File: src/rtl/mc_ctrl.sv
// mc_ctrl: multi-cycle RISC-V control FSM driving datapath mux selects, write enables and memory handshake.
// Define MC_PERF_CNT_EN to add the cycle_cnt/instret_cnt performance counters.
module mc_ctrl #(
  parameter int WIDTH = 32
) (
  input  logic             clk,
  input  logic             rst_n,
  input  logic [6:0]       opcode,
  input  logic [2:0]       funct3,
  input  logic             zero,
  input  logic             mem_ready,
  output logic             mem_req,
  output logic             mem_we,
  output logic             adr_sel,
  output logic [1:0]       alu_a_sel,
  output logic [1:0]       alu_b_sel,
  output logic [2:0]       result_sel,
  output logic [1:0]       alu_op,
  output logic             pc_write,
  output logic             ir_write,
  output logic             reg_write,
  output logic             illegal,
  output logic [WIDTH-1:0] cycle_cnt,
  output logic [WIDTH-1:0] instret_cnt
);
  typedef enum logic [3:0] {
    FETCH, DECODE, MEMADR, MEMREAD, MEMWB, MEMWRITE,
    EXEC_R, EXEC_I, ALUWB, BRANCH, JAL, LUI, TRAP
  } state_t;
  typedef struct packed {
    logic       mem_req;
    logic       mem_we;
    logic       adr_sel;
    logic [1:0] a;
    logic [1:0] b;
    logic [2:0] res;
    logic [1:0] op;
    logic       reg_write;
  } ctl_t;
  state_t state_q, state_d;
  ctl_t   ctl_q, ctl_d;
  logic   illegal_q;
  always_comb begin
    state_d = state_q;
    case (state_q)
      FETCH:    state_d = mem_ready ? DECODE : FETCH;
      DECODE: begin
        case (opcode)
          7'b0110011:             state_d = EXEC_R;
          7'b0010011:             state_d = EXEC_I;
          7'b0000011, 7'b0100011: state_d = MEMADR;
          7'b1100011:             state_d = (funct3[2:1] == 2'b00) ? BRANCH : TRAP;
          7'b1101111:             state_d = JAL;
          7'b0110111:             state_d = LUI;
          default:                state_d = TRAP;
        endcase
      end
      MEMADR:   state_d = (opcode == 7'b0000011) ? MEMREAD : MEMWRITE;
      MEMREAD:  state_d = mem_ready ? MEMWB : MEMREAD;
      MEMWRITE: state_d = mem_ready ? FETCH : MEMWRITE;
      EXEC_R:   state_d = ALUWB;
      EXEC_I:   state_d = ALUWB;
      JAL:      state_d = ALUWB;
      MEMWB:    state_d = FETCH;
      ALUWB:    state_d = FETCH;
      BRANCH:   state_d = FETCH;
      LUI:      state_d = FETCH;
      TRAP:     state_d = TRAP;
      default:  state_d = FETCH;
    endcase
    if (!rst_n) state_d = FETCH;
  end
  // Moore controls are precomputed from the next state so they come straight out of flops.
  always_comb begin
    ctl_d = '0;
    case (state_d)
      FETCH:    begin ctl_d.mem_req = 1'b1; ctl_d.b = 2'd2; ctl_d.res = 3'd2; end
      DECODE:   begin ctl_d.a = 2'd1; ctl_d.b = 2'd1; end
      MEMADR:   begin ctl_d.a = 2'd2; ctl_d.b = 2'd1; end
      MEMREAD:  begin ctl_d.mem_req = 1'b1; ctl_d.adr_sel = 1'b1; end
      MEMWB:    begin ctl_d.res = 3'd1; ctl_d.reg_write = 1'b1; end
      MEMWRITE: begin ctl_d.mem_req = 1'b1; ctl_d.adr_sel = 1'b1; ctl_d.mem_we = 1'b1; end
      EXEC_R:   begin ctl_d.a = 2'd2; ctl_d.op = 2'b10; end
      EXEC_I:   begin ctl_d.a = 2'd2; ctl_d.b = 2'd1; ctl_d.op = 2'b10; end
      ALUWB:    ctl_d.reg_write = 1'b1;
      BRANCH:   begin ctl_d.a = 2'd2; ctl_d.op = 2'b01; end
      JAL:      begin ctl_d.a = 2'd1; ctl_d.b = 2'd2; end
      LUI:      begin ctl_d.res = 3'd3; ctl_d.reg_write = 1'b1; end
      default:  ctl_d = '0;
    endcase
  end
  always_ff @(posedge clk) begin
    state_q   <= state_d;
    ctl_q     <= ctl_d;
    illegal_q <= rst_n && (illegal_q || state_d == TRAP);
  end
  assign mem_req    = rst_n & ctl_q.mem_req;
  assign mem_we     = rst_n & ctl_q.mem_we;
  assign adr_sel    = rst_n & ctl_q.adr_sel;
  assign alu_a_sel  = rst_n ? ctl_q.a : 2'd0;
  assign alu_b_sel  = rst_n ? ctl_q.b : 2'd0;
  assign result_sel = rst_n ? ctl_q.res : 3'd0;
  assign alu_op     = rst_n ? ctl_q.op : 2'd0;
  assign reg_write  = rst_n & ctl_q.reg_write;
  assign ir_write   = rst_n && state_q == FETCH && mem_ready;
  assign pc_write   = rst_n && (state_q == FETCH  ? mem_ready :
                                state_q == BRANCH ? (zero ^ funct3[0]) :
                                state_q == JAL);
  assign illegal    = illegal_q;
`ifdef MC_PERF_CNT_EN
  logic [WIDTH-1:0] cycle_q, instret_q;
  logic             retire;
  assign retire = state_q == MEMWB || state_q == ALUWB || state_q == BRANCH ||
                  state_q == LUI || (state_q == MEMWRITE && mem_ready);
  always_ff @(posedge clk) begin
    if (!rst_n) begin
      cycle_q   <= '0;
      instret_q <= '0;
    end else if (state_q != TRAP) begin
      cycle_q   <= cycle_q + WIDTH'(1);
      instret_q <= instret_q + WIDTH'(retire);
    end
  end
  assign cycle_cnt   = cycle_q;
  assign instret_cnt = instret_q;
`else
  assign cycle_cnt   = '0;
  assign instret_cnt = '0;
`endif
endmodule

File: config.mk
export PLATFORM = asap7
export DESIGN_NAME = mc_ctrl
export DESIGN_NICKNAME = d
export VERILOG_FILES = /design/src/rtl/mc_ctrl.sv
export SDC_FILE = /design/constraint.sdc
export NUM_CORES = 1
export LEC_CHECK = 0
export BUFFER_PORTS_ARGS = -buffer_cell BUFx3_ASAP7_75t_R
export CAP_MARGIN = 20
export CELL_PAD_IN_SITES_DETAIL_PLACEMENT = 1
export CELL_PAD_IN_SITES_GLOBAL_PLACEMENT = 1
export CORE_UTILIZATION = 30
export CORNER = BC
export CTS_CLUSTER_SIZE = 8
export DETAILED_ROUTE_END_ITERATION = 12
export PLACE_DENSITY = 0.8
export SYNTH_ARGS = -nofsm -noshare
export SYNTH_HDL_FRONTEND = slang
export SYNTH_SLANG_ARGS = --single-unit
File: constraint.sdc
# times in ps, capacitances in fF
create_clock -name clk -period 420 [get_ports clk]
set_clock_uncertainty 20 [all_clocks]
set_input_delay 21 -clock clk [delete_from_list [all_inputs] [get_ports clk]]
set_output_delay 21 -clock clk [all_outputs]
set_load 2 [all_outputs]
==> impl_metrics.py, run 1 <==
metrics = {
    "outcome": {
        "outcome": "finished, final reports clean",
    },
    "worst_setup_path": {
        "path_max_fanout": 10,
        "r2r_end": "ctl_q[0]$_DFF_P_",
        "r2r_setup_slack_ps": 161,
        "cp_slowest_cell": "DFFHQNx1",
        "r2r_start": "state_q[1]$_DFF_P_",
        "worstSetupEndpointType": "flip-flop",
        "critPathMaxStageDelay_ps": 65,
        "worst-setup-path-type": "reg -> reg",
        "path_cells": "INVx2 > OR3x2 > OR5x1 > NAND3x1 > AND5x2 > OA22x2",
        "crit_arrival_ps": 265,
        "worst_ep_required_time_ps": 426,
        "rr_worst_depth": 6,
        "startpoint_type": "flip-flop",
    },
    "synth": {
        "syn_avg_cell_area_um2": 0.111,
        "yosys_warnings": 1,
        "ys_types": 38,
        "synth_seq_cells": 17,
        "syn_area_um2": 23.0,
        "ys_seq_area_share_pct": 21.5,
        "syn-instance-count": 207,
    },
    "floorplanning": {
        "ios": 94,
        "die_h_um": 10.8,
        "rows": 32,
        "start_util_pct": 30.6,
        "core_um2": 75.1,
        "die_area_um2": 116,
        "chipWidth_um": 10.8,
    },
    "detailed_routing": {
        "vias": 1567,
        "wl_m4_um": 56,
        "firstDrtPassIters": 4,
        "wl_m3_um": 176,
        "top_layer": "M5",
        "drc": 0,
        "wirelength_um": 425,
        "vias_per_cell": 5.29,
        "wl_m2_um": 146,
        "drtIter0Drc": 27,
        "wl_per_cell_um": 1.44,
        "drtAntennaViolNets": 0,
    },
    "finish": {
        "fin_nets": 247,
        "drive_above_1_share_pct": 29.7,
        "nFillCells": 478,
        "syn2layout_area_growth_pct": 8.94,
        "final_core_util_pct": 33.4,
        "n_antenna_cell": 0,
    },
    "power": {
        "finalPower_w": 0.000153,
        "p_per_area_nw_per_um2": 6120,
        "peakVddDrop_mv": 1.37,
        "p_leak_nw": 13.7,
    },
    "clocking": {
        "insertion_delay_ps": 32,
        "numCtsBuffers": 3,
        "cts_tree": "done",
        "h-tree-depth": 1,
        "path_clk_slew_ps": 21,
        "cts.sinks": 17,
        "ctsResizeCount": 0,
        "cts.path.max_buffers": 2,
        "cts_root_buf": "BUFx2",
    },
    "timing": {
        "worst_pin_slew_ps": 111,
        "finalHoldViolCount": 0,
        "finalSetupViolations": 0,
        "period_minus_slack_ps": 259,
        "rsz0062_at_grt": "false",
        "setup_tns_ps": 0,
        "max_freq_mhz": 3850,
        "timing.slew.headroom_pct": 65.4,
        "slew_violations": 0,
        "finalCritPeriodShare_pct": 61.8,
    },
    "grt": {
        "track_usage_pct": 4.40,
        "grt_first_pass_wirelength_um": 674,
        "grt_start_max_net_pins": 16,
        "grt_pass1_vias": 1615,
        "overflow": 0,
    },
    "hold_path": {
        "worstHoldStart": "rst_n",
        "hp-class": "in -> reg",
        "holdPathStages": 3,
        "hold_end": "illegal$_DFF_P_",
    },
    "flow_run": {
        "drv_cap": 0,
    },
    "placement": {
        "place.gp.congestion": 0.530,
        "portBuffers": 28,
        "dp_hpwl_um": 375,
    },
}
-- critical path: cells and delay by family (launching register included) --
kind,cells,cell delay (ps)
flip-flops,1,65
AND/OR/NAND/NOR,4,128
AO/OA/AOI/OAI,1,18
buffers and inverters,1,20
-- placed cells by master (no fill, tap or decap), types with 4 or more instances in the layout --
cell and instances:
INVx1 11, BUFx3 28, TIELOx1 65, NAND2x1 10, AND3x1 10, AND2x2 7, OR4x1 4, BUFx2 5
AND5x1 4, AO21x1 8, DFFHQNx1 17, NOR2x1 19, OR2x2 5, AO31x2 4
-- kinds of logic after synthesis --
logic type | count (synthesis) | share of synthesized area, %
buffers and inverters | 84 | 25.9
DFF | 17 | 21.5
and+or+nand+nor | 75 | 33.5
AOI/OAI and AO/OA | 27 | 16.7
xor gates and xnor gates | 3 | 2.09
other | 1 | 0.190
-- registers in the layout, indices dropped and copies added, names as in the netlist --
signal and flops:
state_q 4, illegal 1, ctl_q 12
-- layer usage --
metal  vias up  track usage, %
M5           0            3.02
M1         624               -
M6           0               0
M3         110            7.98
M4          50            2.26
M7           -               0
M2         783            8.57
-- final cells by class --
class                   count  area, um^2  share of cell area (%)
multi-input cells         105        12.0                    48.1
clock buffers               4       0.292                    1.16
tie cells                  65        2.84                    11.3
inverters                  12       0.539                    2.15
well taps                  64        1.87                    7.45
repair buffers             29        2.52                    10.1
flip-flops and latches     17        4.96                    19.8
-- synthesized netlist by cell type --
cell / number / area share (%)
INVx2: 1 / 0.25
XOR2x2: 3 / 2.1
AO32x1: 1 / 0.51
OR2x2: 5 / 1.9
NOR2x1: 19 / 7.2
AO221x1: 2 / 1.3
OAI21x1: 1 / 0.51
AO22x1: 2 / 1.1
OR3x1: 1 / 0.38
AND4x2: 1 / 0.51
OR3x4: 3 / 1.7
AOI211x1: 1 / 0.76
AOI21x1: 2 / 1.0
BUFx6f: 2 / 1.3
AND3x1: 10 / 3.8
OR3x2: 1 / 0.44
NAND3x1: 2 / 1.4
TIELOx1: 1 / 0.19
BUFx3: 2 / 0.76
OR4x2: 2 / 1.0
AO221x2: 1 / 0.70
NOR3x1: 1 / 0.70
INVx1: 11 / 2.1
BUFx2: 68 / 22
OA33x2: 1 / 0.63
AND5x2: 2 / 2.5
NAND2x2: 1 / 0.63
OA22x2: 1 / 0.63
DFFHQNx1: 17 / 22
AO211x2: 2 / 2.0
NAND2x1: 10 / 3.8
AO21x1: 8 / 3.0
AO21x2: 1 / 0.44
AND5x1: 4 / 2.0
AO31x2: 4 / 4.1
OR4x1: 4 / 1.8
AND2x2: 7 / 2.7
OR5x1: 2 / 1.0
-- stage by stage --
| stage | instance area (um^2) | instances | setup WS, ps | hold slack [ps] |
|---|---|---|---|---|
| after floorplan | 25.8 | 271 | 176 | 25.9 |
| after global placement | 24.7 | 291 | 160 | 25.7 |
| after detailed placement | 24.7 | 291 | 158 | 25.7 |
| after CTS | 25.1 | 296 | 161 | 1.23 |
| after global routing | 25.1 | 296 | 156 | 2.00 |
| final | 25.1 | 296 | 161 | 0.888 |
-- what timing repair did --
item | 4_1_cts | 5_1_grt
endpoints found under the hold margin | 2 | 0
hold buffers | 1 | 0
setup buffers | 0 | 0
-- how the worst max path moves through the flow --
stage                             from                   to  slack [ps]  cells after the start
floorplan           state_q[0]$_DFF_P_  ctl_q[9]$_SDFF_PN0_         176                      6
global placement    state_q[2]$_DFF_P_  ctl_q[9]$_SDFF_PN0_         160                      6
detailed placement  state_q[2]$_DFF_P_  ctl_q[9]$_SDFF_PN0_         158                      6
CTS                 state_q[2]$_DFF_P_     ctl_q[0]$_DFF_P_         161                      6
global route        state_q[1]$_DFF_P_     ctl_q[0]$_DFF_P_         156                      6
finish              state_q[1]$_DFF_P_     ctl_q[0]$_DFF_P_         161                      6
-- report_power, final --
| part | switching (W) | internal (W) | leakage (nW) |
|---|---|---|---|
| Clock | 0.0000187 | 0.0000127 | 0.174 |
| Sequential | 0.00000362 | 0.0000671 | 2.71 |
| Combinational | 0.0000305 | 0.0000206 | 10.8 |
| Total | 0.0000529 | 0.000100 | 13.7 |
Power figures use the tool's default switching activity.
==> run 2: changes to the inputs <==
==> constraint.sdc (replaced) <==
# times in ps, capacitances in fF
create_clock -name clk -period 260 [get_ports clk]
set_clock_uncertainty 20 [all_clocks]
set_input_delay 13 -clock clk [delete_from_list [all_inputs] [get_ports clk]]
set_output_delay 13 -clock clk [all_outputs]
set_load 2 [all_outputs]
==> impl_metrics.py, run 2 (synthesis results as in run 1) <==
metrics = {
    "clocking": {
        "cts_setup_buffers": 0,
        "insertion_delay_ps": 32,
        "cts.path.max_buffers": 2,
        "h-tree-depth": 1,
        "cts.sinks": 17,
        "numCtsBuffers": 3,
        "cts_root_buf": "BUFx2",
        "path_clk_slew_ps": 21,
        "cts_hold_buf": 2,
        "ctsResizeCount": 0,
        "cts_tree": "done",
    },
    "timing": {
        "worst_pin_slew_ps": 49.9,
        "timing.slew.headroom_pct": 84.4,
        "finalSetupViolations": 0,
        "slew_violations": 0,
        "setup_tns_ps": 0,
        "finalHoldViolCount": 0,
        "max_freq_mhz": 4120,
        "rsz0062_at_grt": "false",
        "period_minus_slack_ps": 243,
        "fin_ws_ps": 17.0,
        "finalCritPeriodShare_pct": 93.5,
    },
    "detailed_routing": {
        "wirelength_um": 428,
        "vias": 1581,
        "firstDrtPassIters": 2,
        "wl_m2_um": 146,
        "wl_m4_um": 60,
        "vias_per_cell": 5.20,
        "wl_per_cell_um": 1.41,
        "wl_m3_um": 177,
        "drtAntennaViolNets": 0,
        "drc": 0,
        "drtIter0Drc": 17,
    },
    "worst_setup_path": {
        "worst_ep_required_time_ps": 265,
        "crit_arrival_ps": 248,
        "startpoint_type": "flip-flop",
        "path_max_fanout": 6,
        "worstSetupEndpointType": "flip-flop",
        "worst-setup-path-type": "reg -> reg",
    },
    "finish": {
        "final_common_cell": "TIELOx1",
        "fin_nets": 255,
        "largest_register_ffs": 12,
        "final_cell_count_no_fill": 304,
        "regMostFlops": "ctl_q",
        "n_antenna_cell": 0,
        "final_cell_mix": "TIELOx1 (65), BUFx3 (35), NOR2x1 (19), DFFHQNx1 (17), INVx1 (11)",
        "syn2layout_area_growth_pct": 11.9,
        "nFillCells": 504,
        "drive_above_1_share_pct": 32.1,
    },
    "power": {
        "finalPower_w": 0.000250,
        "p_int_w": 0.000165,
        "p_leak_nw": 14.5,
        "peakVddDrop_mv": 1.87,
        "p_per_area_nw_per_um2": 9730,
        "power_frac_comb_pct": 34.8,
        "swShare_pct": 34.2,
        "clkPwrFrac_pct": 20.1,
        "seq_power_share_pct": 45.1,
        "p_sw_w": 0.0000856,
    },
    "placement": {
        "dp_hpwl_um": 380,
        "portBuffers": 28,
        "dpl_worst_slack_ps": 15.9,
        "placedCellCount": 298,
        "place.gp.congestion": 0.524,
    },
    "outcome": {
        "outcome": "finished, final reports clean",
    },
    "floorplanning": {
        "die_area_um2": 116,
        "chipWidth_um": 10.8,
        "start_util_pct": 30.6,
        "die_h_um": 10.8,
        "rows": 32,
        "ios": 94,
        "core_um2": 75.1,
    },
    "grt": {
        "overflow": 0,
        "grt_pass1_vias": 1610,
        "grt_start_max_net_pins": 13,
        "track_usage_pct": 4.43,
        "grt_first_pass_wirelength_um": 672,
    },
    "flow_run": {
        "drv_cap": 0,
    },
    "hold_path": {
        "hp-class": "in -> reg",
    },
}
[run 2: cell count changes in the layout (fill, tap and decap cells not counted), sizes merged]
cell / delta
BUF: +8
[run 2: path summary, 6_finish.rpt]
check / startpoint / to / slack (ps) / depth (start not counted)
max reg2reg: state_q[2]$_DFF_P_ / ctl_q[0]$_DFF_P_ / 17 / 6
max: state_q[2]$_DFF_P_ / ctl_q[0]$_DFF_P_ / 17 / 6
min: rst_n / ctl_q[8]$_SDFF_PN0_ / 4 / 4
min reg2reg: illegal$_DFF_P_ / illegal$_DFF_P_ / 26 / 2
[run 2: per-layer routing]
layer	global-route usage (%)	vias up	share of wire, %
M1	-	640	-
M2	8.70	771	34
M3	7.90	117	41
M4	2.58	53	14
M5	2.83	0	10
M6	0	0	0
M7	0	-	0
[run 2: metrics by stage]
stage / hold slack (ps) / util, % / cell area (um^2)
floorplan: 17.9 / - / 25.8
finish: 4.05 / 34.3 / 25.7
CTS: 4.24 / 34.3 / 25.7
detailed placement: 17.7 / 33.7 / 25.3
global route: 4.49 / 34.3 / 25.7
global placement: 18.2 / 33.7 / 25.3
[run 2: worst max-delay path, stage by stage, from the launching register on]
cell and delay, ps:
DFFHQNx1 59, NAND2x2 11, OR3x2 30, OR5x1 43
NAND3x1 23, AND5x2 31, OA22x2 17
[run 2: power groups by stage]
stage | clock network, W | logic [W] | registers (W)
3_5_place_dp | 0 | 0.0000862 | 0.000117
3_3_place_gp | 0 | 0.0000855 | 0.000117
4_1_cts | 0.0000512 | 0.0000870 | 0.000113
6_report | 0.0000502 | 0.0000873 | 0.000113
2_1_floorplan | 0 | 0.0000877 | 0.000116
5_1_grt | 0.0000544 | 0.0000919 | 0.000113
[run 2: final cells by class]
type                       instances  area [um^2]  share of cell area [%]
sequential                        17         4.96                    19.3
tap                               64         1.87                    7.25
inverter                          12        0.539                    2.10
tie                               65         2.84                    11.0
timing repair buffer              37         3.21                    12.5
multi-input combinational        105         12.0                    46.8
clock buffer                       4        0.292                    1.13
==> run 3: changes to the inputs <==
==> constraint.sdc (replaced) <==
# times in ps, capacitances in fF
create_clock -name clk -period 290 [get_ports clk]
set_clock_uncertainty 20 [all_clocks]
set_input_delay 14.5 -clock clk [delete_from_list [all_inputs] [get_ports clk]]
set_output_delay 14.5 -clock clk [all_outputs]
set_load 2 [all_outputs]
==> impl_metrics.py, run 3 (synthesis results as in run 1) <==
metrics = {
    "detailed_routing": {
        "vias_per_cell": 5.21,
        "drc": 0,
        "wl_m2_um": 144,
        "wirelength_um": 437,
        "wl_m3_um": 195,
        "wl_m4_um": 53,
        "vias": 1567,
        "wl_per_cell_um": 1.45,
        "drtAntennaViolNets": 0,
        "drtIter0Drc": 20,
        "firstDrtPassIters": 3,
    },
    "worst_setup_path": {
        "startpoint_type": "flip-flop",
        "worst-setup-path-type": "reg -> reg",
        "crit_arrival_ps": 254,
        "path_max_fanout": 6,
        "worstSetupEndpointType": "flip-flop",
        "worst_ep_required_time_ps": 295,
        "r2r_setup_slack_ps": 41,
    },
    "clocking": {
        "cts_tree": "done",
        "insertion_delay_ps": 33,
        "cts.path.max_buffers": 2,
        "path_clk_slew_ps": 22,
        "cts_root_buf": "BUFx2",
        "cts.sinks": 17,
        "h-tree-depth": 1,
        "numCtsBuffers": 3,
    },
    "timing": {
        "period_minus_slack_ps": 249,
        "finalSetupViolations": 0,
        "fin_ws_ps": 40.8,
        "timing.slew.headroom_pct": 82.9,
        "holdWs_ps": 5.56,
        "slew_violations": 0,
        "worst_pin_slew_ps": 54.7,
        "max_freq_mhz": 4010,
        "setup_tns_ps": 0,
        "rsz0062_at_grt": "false",
        "finalHoldViolCount": 0,
        "finalCritPeriodShare_pct": 85.9,
    },
    "grt": {
        "overflow": 0,
        "track_usage_pct": 4.51,
        "grt_first_pass_wirelength_um": 694,
        "grt_start_max_net_pins": 13,
        "grt_pass1_vias": 1670,
    },
    "power": {
        "seq_power_share_pct": 44.9,
        "power_frac_comb_pct": 34.7,
        "clkPwrFrac_pct": 20.4,
        "p_sw_w": 0.0000772,
        "p_leak_nw": 14.2,
        "p_int_w": 0.000147,
        "peakVddDrop_mv": 1.78,
        "swShare_pct": 34.4,
        "p_per_area_nw_per_um2": 8790,
    },
    "floorplanning": {
        "start_util_pct": 30.6,
        "die_h_um": 10.8,
        "rows": 32,
        "ios": 94,
        "chipWidth_um": 10.8,
        "core_um2": 75.1,
        "die_area_um2": 116,
    },
    "finish": {
        "final_cell_mix": "TIELOx1 (65), BUFx3 (32), NOR2x1 (19), DFFHQNx1 (17), INVx1 (11)",
        "fin_nets": 252,
        "multiInputGateArea_um2": 12.0,
        "largest_register_ffs": 12,
        "regMostFlops": "ctl_q",
        "n_antenna_cell": 0,
        "drive_above_1_share_pct": 31.2,
        "final_core_util_pct": 33.9,
        "final_cell_count_no_fill": 301,
        "syn2layout_area_growth_pct": 10.8,
        "nFillCells": 492,
        "register_area_um2": 4.96,
        "final_common_cell": "TIELOx1",
    },
    "placement": {
        "portBuffers": 28,
        "placedCellCount": 295,
        "place.gp.congestion": 0.527,
        "dp_hpwl_um": 387,
        "dpl_worst_slack_ps": 40.0,
    },
    "outcome": {
        "outcome": "finished, final reports clean",
    },
    "hold_path": {
        "hp-class": "in -> reg",
    },
    "flow_run": {
        "drv_cap": 0,
    },
}
-- run 3: changes by cell type in the layout (fill, tap and decap cells not counted) --
cell / previous run / this run
BUFx3: 35 / 32
-- run 3: cell type report --
type,instances,area share (%)
clock buffers,4,1.14
repair buffers,34,11.6
tie cells,65,11.2
inverters,12,2.12
multi-input cells,105,47.3
well taps,64,7.32
flip-flops and latches,17,19.5
-- run 3: path summary, 6_finish.rpt --
path	cells after the start	end	start
worst max-delay path	6	ctl_q[0]$_DFF_P_	state_q[1]$_DFF_P_
worst min-delay path	4	ctl_q[2]$_SDFF_PN0_	rst_n
worst max register to register	6	ctl_q[0]$_DFF_P_	state_q[1]$_DFF_P_
worst min register to register	2	illegal$_DFF_P_	illegal$_DFF_P_
-- run 3: stage by stage --
stage	total power, W	area (um^2)
2_1_floorplan	0.000183	25.8
3_3_place_gp	0.000180	25.0
3_5_place_dp	0.000181	25.0
4_1_cts	0.000224	25.5
5_1_grt	0.000232	25.5
6_report	0.000224	25.5
-- run 3: routing by layer --
metal	GRT usage [%]	share of wire (%)
M6	0	0
M7	0	0
M5	2.68	10
M3	8.83	45
M4	2.22	12
M2	8.45	33
-- run 3: what timing repair did --
action,CTS,global route
setup buffers,0,0
setup endpoints to repair,0,0
endpoints found under the hold margin,8,0
resized for setup,0,0
hold buffers,2,0
-- run 3: worst max-delay path: stages (launching register included) --
cell and delay (ps):
DFFHQNx1 57, INVx2 17, OR3x2 31, OR5x1 42, NAND3x1 23, AND5x2 31
OA22x2 17
-- run 3: power by group through the flow --
stage | registers [W] | logic [W] | clock network [W]
after floorplan | 0.000104 | 0.0000787 | 0
after global placement | 0.000104 | 0.0000761 | 0
after detailed placement | 0.000104 | 0.0000768 | 0
after CTS | 0.000101 | 0.0000774 | 0.0000464
after global routing | 0.000101 | 0.0000822 | 0.0000491
final | 0.000101 | 0.0000777 | 0.0000456
